**src/rtl/turf_infra_pkg.sv**
```systemverilog
// TURF infrastructure shared types: supervisor state encoding and
// DCM STATUS bit positions.
package turf_infra_pkg;

  typedef enum logic [2:0] {
    ST_RESET     = 3'd0,
    ST_WAIT_LOCK = 3'd1,
    ST_SETTLE    = 3'd2,
    ST_RUN       = 3'd3,
    ST_FAULT     = 3'd4
  } turf_state_e;

  localparam int STAT_PHASE_OVF  = 0;
  localparam int STAT_CLKIN_STOP = 1;

  function automatic int tmr_width(
    input int a,
    input int b,
    input int c
  );
    int m;
    m = (a > b) ? a : b;
    m = (m > c) ? m : c;
    return $clog2(m + 1);
  endfunction

endpackage

```
**src/rtl/turf_clk_supervisor_if.sv**
```systemverilog
// DCM status/control and per-SURF enable bundle of the TURF
// clock supervisor.
interface turf_clk_supervisor_if #(
  parameter int NUM_SURFS = 12,
  parameter int CNT_W     = 16
);

  logic                 dcm_locked_i;
  logic [1:0]           dcm_status_i;
  logic                 dcm_reset_i;
  logic [NUM_SURFS-1:0] surf_mask_i;
  logic [NUM_SURFS-1:0] ref_mask_i;
  logic                 dcm_reset_o;
  logic                 clk_ok_o;
  logic                 fault_o;
  logic [2:0]           state_o;
  logic [CNT_W-1:0]     relock_count_o;
  logic [NUM_SURFS-1:0] surf_en_o;
  logic [NUM_SURFS-1:0] ref_pulse_o;

  modport master (
    output dcm_locked_i,
    output dcm_status_i,
    output dcm_reset_i,
    output surf_mask_i,
    output ref_mask_i,
    input  dcm_reset_o,
    input  clk_ok_o,
    input  fault_o,
    input  state_o,
    input  relock_count_o,
    input  surf_en_o,
    input  ref_pulse_o
  );

  modport slave (
    input  dcm_locked_i,
    input  dcm_status_i,
    input  dcm_reset_i,
    input  surf_mask_i,
    input  ref_mask_i,
    output dcm_reset_o,
    output clk_ok_o,
    output fault_o,
    output state_o,
    output relock_count_o,
    output surf_en_o,
    output ref_pulse_o
  );

endinterface

```
**src/rtl/turf_sync2.sv**
```systemverilog
// Two-flop synchroniser for slow asynchronous status levels,
// clears to zero on reset.
module turf_sync2 #(
  parameter int W = 1
) (
  input  logic         clk_i,
  input  logic         rst_n_i,
  input  logic [W-1:0] d_i,
  output logic [W-1:0] q_o
);

  logic [W-1:0] r_meta;
  logic [W-1:0] r_sync;

  always_ff @(posedge clk_i or negedge rst_n_i) begin
    if (!rst_n_i) begin
      r_meta <= '0;
      r_sync <= '0;
    end else begin
      r_meta <= d_i;
      r_sync <= r_meta;
    end
  end

  assign q_o = r_sync;

endmodule

```
**src/rtl/turf_clk_supervisor.sv**
```systemverilog
// TURF clock supervisor: sequences the 125->250 MHz DCM, qualifies
// lock, counts relocks, gates SURF enables and emits ref pulses.
module turf_clk_supervisor
  import turf_infra_pkg::*;
#(
  parameter int NUM_SURFS     = 12,
  parameter int RST_CYCLES    = 8,
  parameter int LOCK_TIMEOUT  = 65535,
  parameter int SETTLE_CYCLES = 1024,
  parameter int MAX_RETRIES   = 4,
  parameter int REF_PERIOD    = 33000,
  parameter int CNT_W         = 16
) (
  input  logic                 clk_i,
  input  logic                 rst_n_i,
  turf_clk_supervisor_if.slave bus
);

  localparam int TW = tmr_width(RST_CYCLES, LOCK_TIMEOUT,
                                SETTLE_CYCLES);
  localparam int RW = $clog2(MAX_RETRIES + 1);
  localparam int PW = $clog2(REF_PERIOD);

  logic [2:0]           w_sync;
  logic                 w_lock;
  logic [1:0]           w_status;
  logic                 w_stop;
  logic                 w_unused_ovf;
  turf_state_e          w_nxt;
  logic                 w_retry_inc;
  logic                 w_retry_clr;
  logic                 w_relock;
  logic                 w_restart;
  logic                 w_tick;
  logic                 w_run_hold;

  turf_state_e          r_state;
  logic [TW-1:0]        r_timer;
  logic [RW-1:0]        r_retry;
  logic [CNT_W-1:0]     r_relock;
  logic                 r_dcm_rst;
  logic                 r_clk_ok;
  logic                 r_fault;
  logic [PW-1:0]        r_ref_cnt;
  logic [NUM_SURFS-1:0] r_surf_en;
  logic [NUM_SURFS-1:0] r_pulse;

  turf_sync2 #(.W(3)) u_sync (
    .clk_i   (clk_i),
    .rst_n_i (rst_n_i),
    .d_i     ({bus.dcm_status_i, bus.dcm_locked_i}),
    .q_o     (w_sync)
  );

  assign w_lock       = w_sync[0];
  assign w_status     = w_sync[2:1];
  assign w_stop       = w_status[STAT_CLKIN_STOP];
  // Phase overflow is informational only; it never drops lock.
  assign w_unused_ovf = w_status[STAT_PHASE_OVF];

  always_comb begin
    w_nxt       = r_state;
    w_retry_inc = 1'b0;
    w_retry_clr = 1'b0;
    w_relock    = 1'b0;
    if (bus.dcm_reset_i) begin
      w_nxt       = ST_RESET;
      w_retry_clr = 1'b1;
    end else begin
      unique case (r_state)
        ST_RESET: begin
          if (r_timer == TW'(RST_CYCLES - 1))
            w_nxt = ST_WAIT_LOCK;
        end
        ST_WAIT_LOCK: begin
          if (w_lock)
            w_nxt = ST_SETTLE;
          else if (r_timer == TW'(LOCK_TIMEOUT - 1))
            w_retry_inc = 1'b1;
        end
        ST_SETTLE: begin
          if (!w_lock || w_stop) begin
            w_retry_inc = 1'b1;
          end else if (r_timer == TW'(SETTLE_CYCLES - 1)) begin
            w_nxt       = ST_RUN;
            w_retry_clr = 1'b1;
          end
        end
        ST_RUN: begin
          if (!w_lock || w_stop) begin
            w_nxt       = ST_RESET;
            w_relock    = 1'b1;
            w_retry_clr = 1'b1;
          end
        end
        ST_FAULT: ;
        default: w_nxt = ST_RESET;
      endcase
      if (w_retry_inc)
        w_nxt = (r_retry == RW'(MAX_RETRIES - 1)) ?
                ST_FAULT : ST_RESET;
    end
  end

  assign w_restart  = bus.dcm_reset_i || (w_nxt != r_state);
  assign w_tick     = (r_state == ST_RESET) ||
                      (r_state == ST_WAIT_LOCK) ||
                      (r_state == ST_SETTLE);
  assign w_run_hold = (r_state == ST_RUN) && (w_nxt == ST_RUN);

  always_ff @(posedge clk_i or negedge rst_n_i) begin
    if (!rst_n_i) begin
      r_state   <= ST_RESET;
      r_timer   <= '0;
      r_retry   <= '0;
      r_relock  <= '0;
      r_dcm_rst <= 1'b1;
      r_clk_ok  <= 1'b0;
      r_fault   <= 1'b0;
      r_ref_cnt <= '0;
      r_surf_en <= '0;
      r_pulse   <= '0;
    end else begin
      r_state   <= w_nxt;
      r_dcm_rst <= (w_nxt == ST_RESET) || (w_nxt == ST_FAULT);
      r_clk_ok  <= (w_nxt == ST_RUN);
      r_fault   <= (w_nxt == ST_FAULT);
      if (w_restart)
        r_timer <= '0;
      else if (w_tick)
        r_timer <= r_timer + 1'b1;
      if (w_retry_clr)
        r_retry <= '0;
      else if (w_retry_inc)
        r_retry <= r_retry + 1'b1;
      if (w_relock && (r_relock != {CNT_W{1'b1}}))
        r_relock <= r_relock + 1'b1;
      if ((w_nxt == ST_RUN) && (r_state != ST_RUN))
        r_ref_cnt <= '0;
      else if (r_state == ST_RUN)
        r_ref_cnt <= (r_ref_cnt == PW'(REF_PERIOD - 1)) ?
                     '0 : r_ref_cnt + 1'b1;
      // Gate on staying in RUN so a pulse never escapes on exit.
      r_surf_en <= w_run_hold ? bus.surf_mask_i : '0;
      r_pulse   <= (w_run_hold &&
                    (r_ref_cnt == PW'(REF_PERIOD - 1))) ?
                   (bus.ref_mask_i & bus.surf_mask_i) : '0;
    end
  end

  assign bus.dcm_reset_o    = r_dcm_rst;
  assign bus.clk_ok_o       = r_clk_ok;
  assign bus.fault_o        = r_fault;
  assign bus.state_o        = r_state;
  assign bus.relock_count_o = r_relock;
  assign bus.surf_en_o      = r_surf_en;
  assign bus.ref_pulse_o    = r_pulse;

endmodule
```
**src/flat_wrapper.sv**
```systemverilog
// flat-port wrapper written by rule: the top's interface ports become plain ports
module turf_clk_supervisor_flat import turf_infra_pkg::*;
#(
  parameter int NUM_SURFS     = 12,
  parameter int RST_CYCLES    = 8,
  parameter int LOCK_TIMEOUT  = 65535,
  parameter int SETTLE_CYCLES = 1024,
  parameter int MAX_RETRIES   = 4,
  parameter int REF_PERIOD    = 33000,
  parameter int CNT_W         = 16
)
  (clk_i, rst_n_i, bus_dcm_locked_i, bus_dcm_status_i, bus_dcm_reset_i, bus_surf_mask_i, bus_ref_mask_i, bus_dcm_reset_o, bus_clk_ok_o, bus_fault_o, bus_state_o, bus_relock_count_o, bus_surf_en_o, bus_ref_pulse_o);
  turf_clk_supervisor_if #(.NUM_SURFS(NUM_SURFS), .CNT_W(CNT_W)) bus_i ();
  input  logic clk_i;
  input  logic rst_n_i;
  input wire logic [$bits(bus_i.dcm_locked_i)-1:0] bus_dcm_locked_i;
  input wire logic [$bits(bus_i.dcm_status_i)-1:0] bus_dcm_status_i;
  input wire logic [$bits(bus_i.dcm_reset_i)-1:0] bus_dcm_reset_i;
  input wire logic [$bits(bus_i.surf_mask_i)-1:0] bus_surf_mask_i;
  input wire logic [$bits(bus_i.ref_mask_i)-1:0] bus_ref_mask_i;
  output wire logic [$bits(bus_i.dcm_reset_o)-1:0] bus_dcm_reset_o;
  output wire logic [$bits(bus_i.clk_ok_o)-1:0] bus_clk_ok_o;
  output wire logic [$bits(bus_i.fault_o)-1:0] bus_fault_o;
  output wire logic [$bits(bus_i.state_o)-1:0] bus_state_o;
  output wire logic [$bits(bus_i.relock_count_o)-1:0] bus_relock_count_o;
  output wire logic [$bits(bus_i.surf_en_o)-1:0] bus_surf_en_o;
  output wire logic [$bits(bus_i.ref_pulse_o)-1:0] bus_ref_pulse_o;
  assign bus_i.dcm_locked_i = bus_dcm_locked_i;
  assign bus_i.dcm_status_i = bus_dcm_status_i;
  assign bus_i.dcm_reset_i = bus_dcm_reset_i;
  assign bus_i.surf_mask_i = bus_surf_mask_i;
  assign bus_i.ref_mask_i = bus_ref_mask_i;
  assign bus_dcm_reset_o = bus_i.dcm_reset_o;
  assign bus_clk_ok_o = bus_i.clk_ok_o;
  assign bus_fault_o = bus_i.fault_o;
  assign bus_state_o = bus_i.state_o;
  assign bus_relock_count_o = bus_i.relock_count_o;
  assign bus_surf_en_o = bus_i.surf_en_o;
  assign bus_ref_pulse_o = bus_i.ref_pulse_o;
  turf_clk_supervisor #(.NUM_SURFS(NUM_SURFS), .RST_CYCLES(RST_CYCLES), .LOCK_TIMEOUT(LOCK_TIMEOUT), .SETTLE_CYCLES(SETTLE_CYCLES), .MAX_RETRIES(MAX_RETRIES), .REF_PERIOD(REF_PERIOD), .CNT_W(CNT_W)) u_core (.clk_i(clk_i), .rst_n_i(rst_n_i), .bus(bus_i));
endmodule
```
**config.mk**
```make
export PLATFORM = asap7
export DESIGN_NAME = turf_clk_supervisor_flat
export DESIGN_NICKNAME = d
export VERILOG_FILES = /design/src/rtl/turf_infra_pkg.sv /design/src/rtl/turf_clk_supervisor_if.sv /design/src/rtl/turf_sync2.sv /design/src/rtl/turf_clk_supervisor.sv /design/src/flat_wrapper.sv
export SDC_FILE = /design/constraint.sdc
export NUM_CORES = 1
export LEC_CHECK = 0
export BUFFER_PORTS_ARGS = -buffer_cell BUFx2_ASAP7_75t_R
export CORE_MARGIN = 1
export CORE_UTILIZATION = 40
export CORNER = BC
export CTS_BUF_LIST = BUFx8_ASAP7_75t_R
export CTS_CLUSTER_DIAMETER = 30
export DETAILED_ROUTE_END_ITERATION = 6
export PLACE_DENSITY = 0.65
export REMOVE_ABC_BUFFERS = 1
export SLEW_MARGIN = 20
export SYNTH_ARGS = -nofsm -noshare
export SYNTH_HDL_FRONTEND = slang
export SYNTH_SLANG_ARGS = --single-unit
```
**constraint.sdc**
```tcl
# times in ps, capacitances in fF
create_clock -name clk_i -period 250 [get_ports clk_i]
set_input_delay 12.5 -clock clk_i [delete_from_list [all_inputs] [get_ports clk_i]]
set_output_delay 12.5 -clock clk_i [all_outputs]
set_load 10 [all_outputs]
```
**asap7_excerpts/config.mk**
```make
# From asap7/config.mk (excerpt)
# The design's config.mk overrides what is set with ?=.
export DONT_USE_CELLS          = *x1p*_ASAP7* *xp*_ASAP7*
export DONT_USE_CELLS          += SDF* ICG*
export IO_PLACER_H             ?= M4
export IO_PLACER_V             ?= M5
export PLACE_DENSITY ?= 0.60
export MIN_ROUTING_LAYER       ?= M2
export MIN_CLK_ROUTING_LAYER   ?= M4
export MAX_ROUTING_LAYER       ?= M7
```
**asap7_excerpts/tech.lef**
```lef
# From asap7/lef/asap7_tech_1x_201209.lef (excerpt)
LAYER M1
  TYPE ROUTING ;
  DIRECTION VERTICAL ;
  PITCH 0.036 ;
  WIDTH 0.018 ;
END M1
LAYER M2
  TYPE ROUTING ;
  DIRECTION HORIZONTAL ;
  WIDTH 0.018 ;
  PITCH 0.045 0.036 ;
END M2
LAYER M3
  TYPE ROUTING ;
  DIRECTION VERTICAL ;
  PITCH 0.036 ;
  WIDTH 0.018 ;
END M3
LAYER M4
  TYPE ROUTING ;
  DIRECTION HORIZONTAL ;
  PITCH 0.048 ;
  WIDTH 0.024 ;
END M4
LAYER M5
  TYPE ROUTING ;
  DIRECTION VERTICAL ;
  PITCH 0.048 ;
  WIDTH 0.024 ;
END M5
LAYER M6
  TYPE ROUTING ;
  DIRECTION HORIZONTAL ;
  PITCH 0.064 ;
  WIDTH 0.032 ;
END M6
LAYER M7
  TYPE ROUTING ;
  DIRECTION VERTICAL ;
  PITCH 0.064 ;
  WIDTH 0.032 ;
  TYPE ROUTING ;
  DIRECTION VERTICAL ;
END M7
# From asap7/lef/asap7sc7p5t_28_R_1x_220121a.lef (excerpt)
SITE asap7sc7p5t
  CLASS CORE ;
  SIZE 0.054 BY 0.270 ;
END asap7sc7p5t
```
**asap7_excerpts/setRC.tcl**
```tcl
# From asap7/setRC.tcl (excerpt)
# Resistance in kohm and capacitance in fF, per um of wire. Final timing uses extracted values instead.
set_layer_rc -layer M2 -resistance 4.62311E-02 -capacitance 1.84542E-01
set_layer_rc -layer M3 -resistance 3.63251E-02 -capacitance 1.53955E-01
set_layer_rc -layer M4 -resistance 2.03083E-02 -capacitance 1.89434E-01
set_layer_rc -layer M5 -resistance 1.93005E-02 -capacitance 1.71593E-01
set_layer_rc -layer M6 -resistance 1.18619E-02 -capacitance 1.76146E-01
set_layer_rc -layer M7 -resistance 1.25311E-02 -capacitance 1.47030E-01
set_wire_rc -signal -resistance 3.23151E-02 -capacitance 1.73323E-01
set_wire_rc -clock -resistance 5.13971E-02 -capacitance 1.44549E-01
```
**asap7_excerpts/cells.lib**
```liberty
/* Parts of the Liberty data used for synthesis and timing (excerpt, values as in the source).
   Cells: for some kinds of gate, the type with the most total area after synthesis of the first
   run. It also covers part of the worst setup path after synthesis of the first run. Some of that
   path's arcs have their delay table, with only the index points near the path's slews and loads.
   The other tables are samples, cut to their first index points. All files have the units and
   conditions of the first. Everything else is left out. */
/* asap7/lib/NLDM/asap7sc7p5t_INVBUF_RVT_FF_nldm_220122.lib.gz */
library (asap7sc7p5t_INVBUF_RVT_FF_nldm_211120) {
  delay_model : table_lookup;
  capacitive_load_unit (1,ff);
  leakage_power_unit : "1pW";
  time_unit : "1ps";
  voltage_unit : "1V";
  input_threshold_pct_fall : 50;
  input_threshold_pct_rise : 50;
  nom_temperature : 0;
  nom_voltage : 0.77;
  output_threshold_pct_fall : 50;
  output_threshold_pct_rise : 50;
  slew_lower_threshold_pct_fall : 10;
  slew_lower_threshold_pct_rise : 10;
  slew_upper_threshold_pct_fall : 90;
  slew_upper_threshold_pct_rise : 90;
  operating_conditions (PVT_0P77V_0C) {
    process : 1;
    temperature : 0;
    voltage : 0.77;
  }
  lu_table_template (delay_template_7x7_x1) {
    variable_1 : input_net_transition;
    variable_2 : total_output_net_capacitance;
  }
  power_lut_template (power_template_7x7_x1) {
    variable_1 : input_transition_time;
    variable_2 : total_output_net_capacitance;
  }
  cell (BUFx6f_ASAP7_75t_R) {
    area : 0.1458;
    pin (Y) {
      direction : output;
      function : "A";
      timing () {
        related_pin : "A";
        timing_sense : positive_unate;
        timing_type : combinational;
        cell_rise (delay_template_7x7_x1) {
          index_1 ("10, 20, 40");
          index_2 ("5.76, 11.52, 23.04");
          values ( \
            "14.4453, 17.3573, 22.7503", \
            "17.0001, 19.9247, 25.3504", \
            "20.5212, 23.5191, 28.9429" \
          );
        }
      }
    }
    pin (A) {
      direction : input;
      capacitance : 1.33316;
    }
  }
  cell (INVx1_ASAP7_75t_R) {
    area : 0.04374;
    leakage_power () {
      value : 32.6162;
    }
    pin (Y) {
      direction : output;
      function : "!A";
      internal_power () {
        related_pin : "A";
        rise_power (power_template_7x7_x1) {
          index_1 ("5, 10");
          index_2 ("0.72, 1.44");
          values ( \
            "0.156114, 0.160783", \
            "0.150311, 0.153121" \
          );
        }
      }
    }
    pin (A) {
      direction : input;
      capacitance : 0.683716;
    }
  }
}
/* asap7/lib/NLDM/asap7sc7p5t_OA_RVT_FF_nldm_211120.lib.gz */
library (asap7sc7p5t_OA_RVT_FF_nldm_211120) {
  lu_table_template (delay_template_7x7_x1) {
    variable_1 : input_net_transition;
    variable_2 : total_output_net_capacitance;
  }
  cell (OA211x2_ASAP7_75t_R) {
    area : 0.11664;
    pin (Y) {
      direction : output;
      function : "(A1 * B * C) + (A2 * B * C)";
      timing () {
        related_pin : "A2";
        timing_sense : positive_unate;
        timing_type : combinational;
        cell_rise (delay_template_7x7_x1) {
          index_1 ("5, 10, 20, 40");
          index_2 ("2.88, 5.76, 11.52");
          values ( \
            "21.8162, 26.5838, 34.8816", \
            "22.9737, 27.7527, 36.0549", \
            "25.7867, 30.5321, 38.8452", \
            "30.025, 34.8583, 43.2293" \
          );
        }
      }
    }
    pin (A1) {
      direction : input;
      capacitance : 0.541166;
    }
    pin (A2) {
      direction : input;
      capacitance : 0.570419;
    }
    pin (B) {
      direction : input;
      capacitance : 0.437017;
    }
    pin (C) {
      direction : input;
      capacitance : 0.447261;
    }
  }
}
/* asap7/lib/NLDM/asap7sc7p5t_SIMPLE_RVT_FF_nldm_211120.lib.gz */
library (asap7sc7p5t_SIMPLE_RVT_FF_nldm_250407) {
  lu_table_template (delay_template_7x7) {
    variable_1 : input_net_transition;
    variable_2 : total_output_net_capacitance;
  }
  cell (AND2x2_ASAP7_75t_R) {
    area : 0.08748;
    cell_leakage_power : 91.3895;
    leakage_power () {
      value : 91.3895;
    }
    pin (Y) {
      direction : output;
      function : "(A * B)";
    }
    pin (A) {
      direction : input;
      capacitance : 0.565527;
    }
    pin (B) {
      direction : input;
      capacitance : 0.577011;
    }
  }
  cell (AND3x1_ASAP7_75t_R) {
    area : 0.08748;
    pin (Y) {
      direction : output;
      function : "(A * B * C)";
      timing () {
        related_pin : "B";
        timing_sense : positive_unate;
        timing_type : combinational;
        cell_rise (delay_template_7x7) {
          index_1 ("20, 40, 80");
          index_2 ("0.72, 1.44");
          values ( \
            "19.5793, 22.1907", \
            "22.2795, 24.9614", \
            "26.2325, 28.9676" \
          );
        }
      }
    }
    pin (A) {
      direction : input;
      capacitance : 0.653322;
    }
    pin (B) {
      direction : input;
      capacitance : 0.612447;
    }
    pin (C) {
      direction : input;
      capacitance : 0.645417;
    }
  }
  cell (AND3x2_ASAP7_75t_R) {
    area : 0.10206;
    pin (Y) {
      direction : output;
      function : "(A * B * C)";
      timing () {
        related_pin : "B";
        timing_sense : positive_unate;
        timing_type : combinational;
        cell_rise (delay_template_7x7) {
          index_1 ("10, 20");
          index_2 ("1.44, 2.88");
          values ( \
            "21.4611, 24.3906", \
            "23.4622, 26.3911" \
          );
        }
      }
    }
    pin (A) {
      direction : input;
      capacitance : 0.654126;
    }
    pin (B) {
      direction : input;
      capacitance : 0.612335;
    }
    pin (C) {
      direction : input;
      capacitance : 0.645518;
    }
  }
  cell (NAND3x2_ASAP7_75t_R) {
    area : 0.2916;
    pin (Y) {
      direction : output;
      function : "(!A) + (!B) + (!C)";
      timing () {
        related_pin : "C";
        timing_sense : negative_unate;
        timing_type : combinational;
        cell_rise (delay_template_7x7) {
          index_1 ("10, 20, 40");
          index_2 ("2.88, 5.76, 11.52, 23.04");
          values ( \
            "14.7646, 18.8369, 26.7509, 42.2988", \
            "18.1761, 22.2731, 30.2018, 45.773", \
            "24.2158, 28.9988, 37.2159, 52.8142" \
          );
        }
      }
    }
    pin (A) {
      direction : input;
      capacitance : 2.8911;
    }
    pin (B) {
      direction : input;
      capacitance : 2.82094;
    }
    pin (C) {
      direction : input;
      capacitance : 2.6173;
    }
  }
  cell (OR2x6_ASAP7_75t_R) {
    area : 0.17496;
    pin (Y) {
      direction : output;
      function : "(A) + (B)";
      timing () {
        related_pin : "A";
        timing_sense : positive_unate;
        timing_type : combinational;
        cell_fall (delay_template_7x7) {
          index_1 ("20, 40, 80");
          index_2 ("2.88, 5.76");
          values ( \
            "22.7195, 24.7226", \
            "27.9957, 30.0541", \
            "35.3165, 37.4573" \
          );
        }
      }
    }
    pin (A) {
      direction : input;
      capacitance : 1.11296;
    }
    pin (B) {
      direction : input;
      capacitance : 1.10821;
    }
  }
}
/* asap7/lib/NLDM/asap7sc7p5t_SEQ_RVT_FF_nldm_220123.lib */
library (asap7sc7p5t_SEQ_RVT_FF_nldm_220123) {
  lu_table_template (delay_template_7x7) {
    variable_1 : input_net_transition;
    variable_2 : total_output_net_capacitance;
  }
  power_lut_template (passive_power_template_7x1) {
    variable_1 : input_transition_time;
  }
  cell (DFFASRHQNx1_ASAP7_75t_R) {
    area : 0.37908;
    leakage_power () {
      value : 190.671;
    }
    pin (QN) {
      direction : output;
      function : "IQN";
      timing () {
        related_pin : "CLK";
        timing_sense : non_unate;
        timing_type : rising_edge;
        cell_fall (delay_template_7x7) {
          index_1 ("5, 10, 20");
          index_2 ("2.88, 5.76");
          values ( \
            "46.7566, 56.3899", \
            "48.2945, 57.9249", \
            "51.0991, 60.73" \
          );
        }
      }
    }
    pin (CLK) {
      direction : input;
      capacitance : 0.503152;
      internal_power () {
        when : "(!D * !RESETN * !SETN * !QN)";
        rise_power (passive_power_template_7x1) {
          index_1 ("5, 10, 20");
          values ( \
            "0.3345, 0.32966, 0.324972" \
          );
        }
      }
    }
    pin (D) {
      direction : input;
      capacitance : 0.623429;
    }
    pin (RESETN) {
      direction : input;
      capacitance : 0.802909;
    }
    pin (SETN) {
      direction : input;
      capacitance : 1.16446;
    }
    ff (IQN,IQNN) {
      clear : "!SETN";
      clocked_on : "CLK";
      next_state : "!D";
      preset : "!RESETN";
    }
  }
}
```
=== Yosys cells after proc, flatten, opt, wreduce, memory -nomap -nowiden ===
Cells that the tools add are included.

* Input port bits: 30
* Memories kept: 0
* Bits in registers: 87
* Bits in latches: 0
* Memory bits (read-only): 0
* Bits in writable memories: 0
* Output and inout bits: 46
* Logic and storage cells: 76

* Magnitude comparators: 0
* Eq/ne operators: 14
* $mul: 0
* Shifts and indexed selects: 0
* Divide/modulo/power cells: 0
* Bitwise operators: 1
* Reduce and logical (&&, ||, !) cells: 15
* Multiplexer cells: 30
* $add $sub $neg: 4

{| class="wikitable"
|+ Operator list
! kind !! count
|-
| 2-to-1 mux 16 bit || 5
|-
| adder 16 x 1 -> 16 bit, second input constant || 3
|-
| equality test 16 bit, second input constant || 2
|-
| 2-to-1 mux 3 bit || 10
|-
| 2-to-1 mux 12 bit || 2
|-
| equality test 16 x 10 -> 1 bit, second input constant || 1
|-
| equality test 16 x 3 -> 1 bit, second input constant || 1
|-
| inequality test 16 bit, second input constant || 1
|-
| case mux 3 bit (5 select lines) || 1
|-
| AND 12 bit || 1
|-
| equality test 3 x 2 -> 1 bit, second input constant || 4
|-
| 2-to-1 mux 1 bit || 10
|-
| equality test 3 bit, second input constant || 2
|-
| logical NOT 3 bit || 2
|-
| nonzero test 2 bit || 3
|-
| logical OR 1 bit || 5
|-
| logical AND 1 bit || 4
|-
| case mux 1 bit (2 select lines) || 2
|-
| adder 3 x 1 -> 3 bit, second input constant || 1
|-
| equality test 3 x 1 -> 1 bit, second input constant || 1
|-
| inequality test 3 x 2 -> 1 bit, second input constant || 1
|-
| inequality test 3 bit || 1
|-
| logical NOT 1 bit || 1
|}

=== Longest topological paths before layout ===
Gate-level depths: netlist of the first run.

* Depth after elaboration: 11
* Gate-level depth with buffers: 10
* Depth with buffers taken out: 7

=== Hierarchy ===
From an unflattened synthesis of the first run, not the netlist that was laid out.

* Cell total of the unflattened synthesis: 422
* Area total of the unflattened synthesis: 64.239 um2

{| class="wikitable"
|+ Modules (own cells, without submodules)
! module !! area an instance (um2) !! cells each !! instances !! seq. area each (um2)
|-
| turf_clk_supervisor || 61.484 || 409 || 1 || 30.326
|-
| turf_sync2 || 2.756 || 13 || 1 || 2.274
|}

=== Worst setup path before layout of the first run ===
Ideal clock, no wire load.

* Path type: reg-to-reg
* From: register u_core.r_timer[6]
* To: register u_core.r_timer[14]
* Data required time: 235.2 ps
* Data arrival time: 268.1 ps
* Path slack: -32.9 ps
* Buffers on the path: 1
* Stages on the path, launching flop included: 9
* Library setup time: 14.8 ps
* Period minus slack after synthesis: 282.9 ps
* Path through: DFFASRHQNx1 OR2x6 OR5x1 OR5x1 NAND3x2 AND3x1 OA211x2 BUFx6f AND3x2

* Word-level cells in the longest chain between the ends: 10
* Elaborated cells on any way between the ends: 19
* Those cells by class: add/sub (1); eq/ne (4); mux (12); reduce/logical (2)

{| class="wikitable"
|+ RTL lines
! element !! line !! RTL
|-
| from (decl) || turf_clk_supervisor.sv:38 || <nowiki>logic [TW-1:0] r_timer;</nowiki>
|-
| from (signal assigned) || turf_clk_supervisor.sv:131 || <nowiki>r_timer <= r_timer + 1'b1;</nowiki>
|-
| equality test 16 bit || turf_clk_supervisor.sv:78 || <nowiki>else if (r_timer == TW'(LOCK_TIMEOUT - 1))</nowiki>
|-
| 2-to-1 mux 1 bit || turf_clk_supervisor.sv:78 ||
|-
| 2-to-1 mux 1 bit || turf_clk_supervisor.sv:76 || <nowiki>if (w_lock)</nowiki>
|-
| case mux 1 bit (2 select lines) || turf_clk_supervisor.sv:70 || <nowiki>unique case (r_state)</nowiki>
|-
| 2-to-1 mux 1 bit || turf_clk_supervisor.sv:66 || <nowiki>if (bus.dcm_reset_i) begin</nowiki>
|-
| 2-to-1 mux 3 bit || turf_clk_supervisor.sv:99 || <nowiki>if (w_retry_inc)</nowiki>
|-
| 2-to-1 mux 3 bit || turf_clk_supervisor.sv:66 ||
|-
| inequality test 3 bit || turf_clk_supervisor.sv:105 || <nowiki>assign w_restart = bus.dcm_reset_i || (w_nxt != r_state);</nowiki>
|-
| logical OR 1 bit || turf_clk_supervisor.sv:105 ||
|-
| 2-to-1 mux 16 bit / nonzero test 2 bit (equally long branches) || n/a ||
|}

Parallel ways exist; a longest one is shown, timed or not. The select of a mux whose other input is x is not followed.
A chain may end at the register's enable or synchronous reset.

=== Worst setup path in the final report of the first run ===
* From: register u_core.r_timer[2]
* To: register u_core.r_timer[15]

The elaborated chain is that of the path after synthesis.

=== The excerpt's cells in the synthesized netlist of the first run ===
{| class="wikitable"
|+ Instances and area
! cell !! count !! area of all instances (um2)
|-
| DFFASRHQNx1 || 84 || 31.843
|-
| INVx1 || 66 || 2.887
|-
| AND2x2 || 31 || 2.712
|-
| AND3x1 || 24 || 2.100
|-
| OA211x2 || 4 || 0.467
|-
| NAND3x2 || 1 || 0.292
|-
| AND3x2 || 2 || 0.204
|-
| OR2x6 || 1 || 0.175
|-
| BUFx6f || 1 || 0.146
|-
| other types (25) || 187 || 20.441
|-
| all cells || 401 || 61.265
|}

=== Cell delays on the worst setup path before layout of the first run ===
Ideal clock, no wire load.

* Path type: reg-to-reg
* Clock arrival at the launching flip-flop: 0.0 ps

{| class="wikitable"
|+ Arcs
! cell !! pins !! edges !! slew at the input (ps) !! fanout !! output load (fF) !! arc delay (ps)
|-
| DFFASRHQNx1 || CLK->QN || rise->fall || 0.0 || 5 || 5.41 || 53.7
|-
| OR2x6 || A->Y || fall->fall || 38.8 || 6 || 4.09 || 28.5
|-
| OR5x1 || E->Y || fall->fall || 10.0 || 1 || 0.56 || 31.7
|-
| OR5x1 || E->Y || fall->fall || 10.6 || 2 || 3.12 || 41.5
|-
| NAND3x2 || C->Y || fall->rise || 24.0 || 9 || 7.31 || 25.8
|-
| AND3x1 || B->Y || rise->rise || 34.4 || 2 || 1.22 || 23.4
|-
| OA211x2 || A2->Y || rise->rise || 12.5 || 6 || 4.22 || 25.9
|-
| BUFx6f || A->Y || rise->rise || 18.4 || 10 || 7.83 || 17.6
|-
| AND3x2 || B->Y || rise->rise || 11.5 || 1 || 0.62 || 20.1
|}

* Data arrival time: 268.1 ps
* Data required time: 235.2 ps
* Path slack: -32.9 ps

==> results of run 1 <==
power breakdown:
group / leakage, nW / internal (mW) / switching (mW)
registers: 8.95 / 0.316 / 0.00235
clock network: 1.94 / 0.186 / 0.213
logic: 38.9 / 0.0345 / 0.0444
total: 49.8 / 0.536 / 0.260
registers in the layout, summed over array words and instances, names as in the netlist, 2 cells and up:
name,cells
u_core.r_timer,16
u_core.bus.ref_pulse_o,12
u_core.r_retry,3
u_core.u_sync.q_o,2
u_core.bus.relock_count_o,16
u_core.r_ref_cnt,16
u_core.bus.state_o,2
u_core.u_sync.r_meta,2
u_core.bus.surf_en_o,12
repair_timing:
| action | in CTS | in global routing |
|---|---|---|
| hold endpoints to repair | 51 | 0 |
| setup buffers | 3 | 5 |
| resized for setup | 7 | 3 |
| hold buffers | 57 | 0 |
| setup endpoints to repair | 48 | 48 |
| cloned | 3 | 0 |
| pin swaps | 12 | 10 |
path summary, 6_finish.rpt:
kind,endpoint,slack [ps],cells past startpoint
max,u_core.r_timer[15],-9,9
min,u_core.bus.ref_pulse_o[8],2,4
max reg2reg,u_core.r_timer[15],-9,9
min reg2reg,u_core.u_sync.q_o[0],31,1
max in group asynchronous,u_core.bus.surf_en_o[5],189,4
min in group asynchronous,u_core.r_ref_cnt[7],4,3
layout make-up:
cell class,instances,area (um2),share of cell area [%]
Clock buffer,9,1.57,1.84
Clock inverter,7,1.15,1.34
Inverter,68,3.03,3.54
Multi-Input combinational cell,236,25.5,29.8
Sequential cell,84,31.8,37.1
Tap cell,90,2.62,3.06
Tie cell,84,3.67,4.29
Timing Repair Buffer,204,16.3,19.0
worst max-delay path: stages, from the launching register on:
cell                     delay, ps
DFFASRHQNx1_ASAP7_75t_R         45
BUFx3_ASAP7_75t_R               17
BUFx3_ASAP7_75t_R               13
OR5x1_ASAP7_75t_R               32
OR3x1_ASAP7_75t_R               24
OR5x1_ASAP7_75t_R               31
OR4x1_ASAP7_75t_R               27
OR2x2_ASAP7_75t_R               20
XOR2x2_ASAP7_75t_R              24
AND2x2_ASAP7_75t_R              14
layer usage:
layer | wire length, um | GRT usage (%) | part of all wire, % | vias up
M1 | - | - | - | 1822
M2 | 454 | 16.5 | 35 | 2638
M3 | 673 | 16.7 | 53 | 231
M4 | 119 | 2.76 | 9.3 | 48
M5 | 31 | 2.04 | 2.4 | 0
M6 | 0 | 0 | 0 | 0
M7 | 0 | 0 | 0 | -
layout by cell type (no fill, tap or decap), types with 3 or more instances in the layout:
cell                       n
AND2x2_ASAP7_75t_R        30
AND3x1_ASAP7_75t_R        23
AND3x2_ASAP7_75t_R         3
AND3x4_ASAP7_75t_R         4
AND4x1_ASAP7_75t_R         7
AO21x1_ASAP7_75t_R        12
AOI21x1_ASAP7_75t_R        5
BUFx2_ASAP7_75t_R        131
BUFx3_ASAP7_75t_R         66
BUFx6f_ASAP7_75t_R         6
BUFx8_ASAP7_75t_R          9
DFFASRHQNx1_ASAP7_75t_R   84
INVx1_ASAP7_75t_R         66
INVx5_ASAP7_75t_R          3
NAND2x1_ASAP7_75t_R       23
NAND3x1_ASAP7_75t_R        3
NOR2x1_ASAP7_75t_R         6
OA211x2_ASAP7_75t_R        5
OA21x2_ASAP7_75t_R         7
OA31x2_ASAP7_75t_R         3
OAI21x1_ASAP7_75t_R       17
OAI22x1_ASAP7_75t_R        3
OR2x2_ASAP7_75t_R          7
OR3x1_ASAP7_75t_R         25
OR4x1_ASAP7_75t_R         14
OR5x1_ASAP7_75t_R         13
TIEHIx1_ASAP7_75t_R       84
XNOR2x2_ASAP7_75t_R       13
XOR2x2_ASAP7_75t_R         5
Yosys cell counts, types with 2 or more instances:
library cell | count | area share, %
AND2x2_ASAP7_75t_R | 31 | 4.4
AND3x1_ASAP7_75t_R | 24 | 3.4
AND3x2_ASAP7_75t_R | 2 | 0.33
AND3x4_ASAP7_75t_R | 4 | 1.3
AND4x1_ASAP7_75t_R | 7 | 1.2
AO21x1_ASAP7_75t_R | 12 | 1.7
AOI21x1_ASAP7_75t_R | 5 | 0.95
BUFx2_ASAP7_75t_R | 8 | 0.95
BUFx3_ASAP7_75t_R | 3 | 0.43
BUFx4f_ASAP7_75t_R | 2 | 0.38
DFFASRHQNx1_ASAP7_75t_R | 84 | 52
INVx1_ASAP7_75t_R | 66 | 4.7
INVx3_ASAP7_75t_R | 2 | 0.24
NAND2x1_ASAP7_75t_R | 24 | 3.4
NAND3x1_ASAP7_75t_R | 3 | 0.79
NOR2x1_ASAP7_75t_R | 6 | 0.86
OA211x2_ASAP7_75t_R | 4 | 0.76
OA21x2_ASAP7_75t_R | 7 | 1.2
OA31x2_ASAP7_75t_R | 3 | 1.1
OAI21x1_ASAP7_75t_R | 17 | 3.2
OAI22x1_ASAP7_75t_R | 3 | 0.71
OR2x2_ASAP7_75t_R | 7 | 1.0
OR3x1_ASAP7_75t_R | 25 | 3.6
OR4x1_ASAP7_75t_R | 14 | 2.3
OR5x1_ASAP7_75t_R | 13 | 2.5
XNOR2x2_ASAP7_75t_R | 13 | 3.4
XOR2x2_ASAP7_75t_R | 5 | 1.3
cells by family (layout without fill, tap and decap cells):
| group | after synthesis | after routing | share of synthesized area [%] |
|---|---|---|---|
| compound gates | 53 | 54 | 10.1 |
| xor+xnor | 18 | 18 | 4.71 |
| buf+inv | 82 | 288 | 6.95 |
| flops | 84 | 84 | 52.0 |
| other cells | 1 | 84 | 0.0714 |
| simple gates | 163 | 164 | 26.2 |
stage by stage:
stage,setup WS [ps],hold slack (ps),util [%]
2_1_floorplan,-57.7,-13.3,-
3_3_place_gp,-10.2,13.6,51.8
3_5_place_dp,-12.2,13.7,51.8
4_1_cts,-7.67,1.43,56.9
5_1_grt,-15.6,1.15,57.3
6_report,-8.96,1.73,57.3
==> results.toml, run 1 <==
[critical_path]
end_kind = "flop"
path_class = "reg2reg"
cp-startpoint = "u_core.r_timer[2]"
path_max_fanout = 2
worst-endpoint-required_ps = 280
crit_arrival_ps = 289
start_kind = "flop"
ff_to_ff_start = "u_core.r_timer[2]"

[sta]
finalClockSkew_ps = 4.20
timing_hold_violations_final = 0
maxSlewViolCount = 0
fin_tns_setup_ps = -161
rsz_0062_raised_after_global_routing = "yes"
setup_viol = 33
period_share_pct = 104
max-slew-margin-rel_pct = 72.3
timing.final.ws_setup_ps = -8.96
period_minus_slack_ps = 259
achievable-frequency_mhz = 3860
tightestPinTransition_ps = 88.7

[power_and_ir_drop]
vdd_drop_max_mv = 3.44
power.static_leakage_nw = 49.8
power.density_cell_area_nw_per_um2 = 9280
p_total_uw = 796

[synth]
synth_cell_type_count = 34
async_flop_share_pct = 100
synthFlopType = "DFFASRHQNx1_ASAP7_75t_R"
synth_sequential_area_ratio_pct = 52.0
mapped_cell_area_um2 = 61.3
postSynthRegisterBits = 84
mean_instance_size_in_the_synthesized_netlist_um2 = 0.153
synth_cells = 401
yosysWarningCount = 1

[global_routing]
total_routing_usage_reported_by_global_routing_pct = 7.81
first_pass_grt_wire_length_um = 2110
overflow = 0
grt_start_max_net_pins = 38
grt_pass1_vias = 4580

[clock_network]
cts_made_buffers = 9
clk_pin_slew_worst_paths_ps = 16
cts_tree = "done"
buffer_depth_of_the_longest_clock_path = 2
worst_skew_pair.late_latency_ps = 44
cts_root_buffer = "BUFx8_ASAP7_75t_R"
number_of_h_tree_branching_levels = 3
cts_num_sinks = 84

[cells_and_area]
n_antenna_cell = 0
final_std_cell_area_no_fill_um2 = 85.7
nFillCells = 772
fraction_of_layout_cells_with_a_size_suffix_above_1_pct = 43.9
layout.nets = 717
final_cell_count_no_fill = 782
area_growth_syn_to_layout_pct = 39.9

[outcome]
violations = "setup timing"
status = "complete, but fails checks"

[place]
numPortBuffers = 74
dpl_cell_area_um2 = 77.5
dpl.hpwl_um = 893
dp_cells = 698
routabilityCongestion = 0.539

[floorplan]
floorplan.rows = 45
start_util_pct = 41.0
num_io_pins = 76
floorplan.die_area_um2 = 207
die_height_um = 14.4
placeableCoreArea_um2 = 150
die_w_um = 14.4

[route]
total_vias_in_the_final_route = 4739
vias_per_cell = 6.06
drc_errors = 0
length_of_the_first_detailed_routing_pass_in_iterations = 4
avgRoutedWirePerCell_um = 1.64
drtAntennaViolNets = 0
total_routed_wirelength_um = 1280
drc_marker_count_from_the_first_detailed_route_iteration = 96

[worst_hold_path]
min_from = "bus_surf_mask_i[8]"
min_path_type = "in2reg"

[run]
timing.max_cap.violations = 0
No activity file was read; power rests on OpenSTA's default activity.
==> run 2: changes to the inputs <==
ABC_AREA = 1   (was not set)
PLACE_DENSITY = 0.61   (was 0.65)
SKIP_LAST_GASP = 1   (was not set)
clock period = 270 ps   (was 250 ps; I/O delays follow)
==> run 2 against run 1 <==
  * The run now ends clean
  * Total power is 12% lower
  * Non-clock buffer count decreased by 52
  * Clock power is 11% lower
  * First-iteration DRC count shrank 47%
==> results.toml, run 2 <==
[synth]
synth_top_area_share_pct = 42.1
yosysWarningCount = 1
synth_cells = 510
synthFlopType = "DFFASRHQNx1_ASAP7_75t_R"
yosys.area_share.xor_xnor_pct = 6.15
combinational_family_with_the_most_area_after_synthesis = "simple AND/OR/NAND/NOR gates"
synth_top_cells_by_area = "DFFASRHQNx1_ASAP7_75t_R, NAND2x1_ASAP7_75t_R, INVx1_ASAP7_75t_R"
synth_compound_area_share_pct = 8.21
postSynthRegisterBits = 84
mean_instance_size_in_the_synthesized_netlist_um2 = 0.148
synth_adder_area_share_pct = 0
synth_most_common_cell = "INVx1_ASAP7_75t_R"
synth.cells.most_frequent = "INVx1_ASAP7_75t_R, DFFASRHQNx1_ASAP7_75t_R, NAND2x1_ASAP7_75t_R"
synthDominantAreaCellType = "DFFASRHQNx1_ASAP7_75t_R"
synthesized_area_fraction_occupied_by_and_or_nand_nor_cells_pct = 34.6
async_flop_share_pct = 100
synth_cell_type_count = 39
synth_sequential_area_ratio_pct = 42.1
mapped_cell_area_um2 = 75.6

[sta]
achievable-frequency_mhz = 3920
hold_slack_ps = 2.25
period_minus_slack_ps = 255
tightestPinTransition_ps = 97.7
timing_hold_violations_final = 0
setup_viol = 0
maxSlewViolCount = 0
rsz_0062_raised_after_global_routing = "no"
period_share_pct = 94.5
max-slew-margin-rel_pct = 69.5
finalClockSkew_ps = 2.94

[route]
avgRoutedWirePerCell_um = 1.60
detailroute.wirelength.m4_um = 106
drtAntennaViolNets = 0
drc_marker_count_from_the_first_detailed_route_iteration = 51
m3_length_um = 736
highest_layer = "M5"
total_routed_wirelength_um = 1360
total_vias_in_the_final_route = 4837
vias_per_cell = 5.70
wl_m2_um = 474
length_of_the_first_detailed_routing_pass_in_iterations = 6
drc_errors = 0

[global_routing]
total_routing_usage_reported_by_global_routing_pct = 7.19
grt_pass1_vias = 5024
first_pass_grt_wire_length_um = 2310
overflow = 0
grt_start_max_net_pins = 69

[power_and_ir_drop]
power.static_leakage_nw = 51.0
switching_share_pct = 29.9
vdd_drop_max_mv = 4.17
cellInternalPower_uw = 493
gate_power_share_pct = 10.1
power.density_cell_area_nw_per_um2 = 7490
clock_power_share_pct = 50.7
power.sequential.fraction_pct = 39.1
netSwitchingPower_uw = 210

[outcome]
status = "completed"

[clock_network]
cts_num_sinks = 84
cts_tree = "done"
number_of_h_tree_branching_levels = 3
post_cts_resized = 0
clk_pin_slew_worst_paths_ps = 14
cts_made_buffers = 9
cts_root_buffer = "BUFx8_ASAP7_75t_R"
buffer_depth_of_the_longest_clock_path = 2
worst_skew_pair.late_latency_ps = 41

[critical_path]
end_kind = "flop"
crit-reg2reg-capture = "u_core.r_ref_cnt[6]"
path_class = "reg2reg"
path_max_fanout = 8
r2r_cells = 11
ff_to_ff_start = "u_core.r_timer[1]"
setup.reg_to_reg.worst_slack_ps = 15
crit_arrival_ps = 292
start_kind = "flop"
worst-endpoint-required_ps = 307

[cells_and_area]
area_growth_syn_to_layout_pct = 24.3
ff_latch_area_um2 = 31.8
fraction_of_layout_cells_with_a_size_suffix_above_1_pct = 39.4
n_antenna_cell = 0
layout.cells.most_common = "BUFx2_ASAP7_75t_R"
final_std_cell_area_no_fill_um2 = 94.0
footprint_of_the_multi_input_gates_um2 = 37.0
layout.nets = 773
final_cell_mix = "BUFx2_ASAP7_75t_R, INVx1_ASAP7_75t_R, DFFASRHQNx1_ASAP7_75t_R, TIEHIx1_ASAP7_75t_R, NAND2x1_ASAP7_75t_R"
nFillCells = 961

[place]
routabilityCongestion = 0.559
dpl.hpwl_um = 1020
numPortBuffers = 74
dpl_cell_area_um2 = 87.6

[floorplan]
placeableCoreArea_um2 = 185
floorplan.rows = 50
floorplan.die_area_um2 = 248
start_util_pct = 40.8
die_w_um = 15.7
num_io_pins = 76
die_height_um = 15.7

[worst_hold_path]
min_path_type = "in2async"

[run]
timing.max_cap.violations = 0
run 2: cell count changes after synthesis, sizes merged, moves of 10 or more:
cell and change:
INV +32, OR4 -10, XOR2 +19, NAND3 +12, NOR2 +41, NAND2 +50, OR5 -11, OR3 -25
AND3 +16
run 2: area by class of cell:
cell class                      instances  area share, %
Tap cell                              100           3.10
Clock inverter                          5          0.341
Tie cell                               84           3.91
Timing Repair Buffer                  152           12.4
Inverter                              100           4.97
Clock buffer                           11           2.05
Multi-Input combinational cell        312           39.4
Sequential cell                        84           33.9
run 2: how the worst max path moves through the flow:
stage / to / start
after floorplan: u_core.bus.relock_count_o[0] / u_core.bus.state_o[0]
after global placement: u_core.r_ref_cnt[6] / u_core.r_timer[1]
after detailed placement: u_core.r_ref_cnt[6] / u_core.r_timer[1]
after CTS: u_core.r_ref_cnt[6] / u_core.r_timer[1]
after global routing: u_core.r_ref_cnt[6] / u_core.r_timer[1]
final: u_core.r_ref_cnt[6] / u_core.r_timer[1]
run 2: critical path, cell delays in order (launching register included):
cell,delay (ps)
DFFASRHQNx1_ASAP7_75t_R,57
NOR2x2_ASAP7_75t_R,18
NAND2x2_ASAP7_75t_R,16
NOR2x2_ASAP7_75t_R,14
NAND2x2_ASAP7_75t_R,16
NOR2x1_ASAP7_75t_R,16
NOR2x2_ASAP7_75t_R,14
NOR2x2_ASAP7_75t_R,18
NOR2x2_ASAP7_75t_R,19
INVx1_ASAP7_75t_R,22
AO21x1_ASAP7_75t_R,21
AND2x2_ASAP7_75t_R,13
run 2: power groups by stage:
stage / Sequential (mW) / Combinational (mW) / Clock, mW
global route: 0.275 / 0.0754 / 0.379
global placement: 0.282 / 0.0521 / 0
floorplan: 0.282 / 0.0279 / 0
detailed placement: 0.282 / 0.0526 / 0
finish: 0.275 / 0.0711 / 0.357
CTS: 0.275 / 0.0705 / 0.364
run 2: kinds of logic (layout without fill, tap and decap cells):
| logic type | count (synthesis) | in the layout |
|---|---|---|
| flip-flops | 84 | 84 |
| buffers and inverters | 113 | 268 |
| other | 1 | 84 |
| AND/OR/NAND/NOR | 227 | 227 |
| XOR/XNOR | 29 | 29 |
| AO/OA/AOI/OAI | 56 | 56 |
run 2: per-stage QoR:
step                      worst slack [ps]  TNS [ps]  utilization [%]  instances  power (mW)
after detailed placement              14.9         0             47.3        775       0.335
after global placement                16.3         0             47.3        775       0.334
after global routing                  2.19         0             50.7        848       0.729
final                                 14.9         0             50.7        848       0.703
after CTS                             12.9         0             50.7        848       0.710
after floorplan                      -62.8     -1427                -        580       0.310
run 2: layer usage:
layer / track usage (%) / up-vias
M7: 0 / -
M6: 0 / 0
M2: 13.9 / 2628
M4: 2.75 / 49
M3: 16.2 / 200
M5: 1.96 / 0
M1: - / 1960
run 2: repair_timing:
action / in CTS / in global routing
setup endpoints to repair: 0 / 0
endpoints found under the hold margin: 43 / 0
setup buffers: 0 / 0
hold buffers: 57 / 0
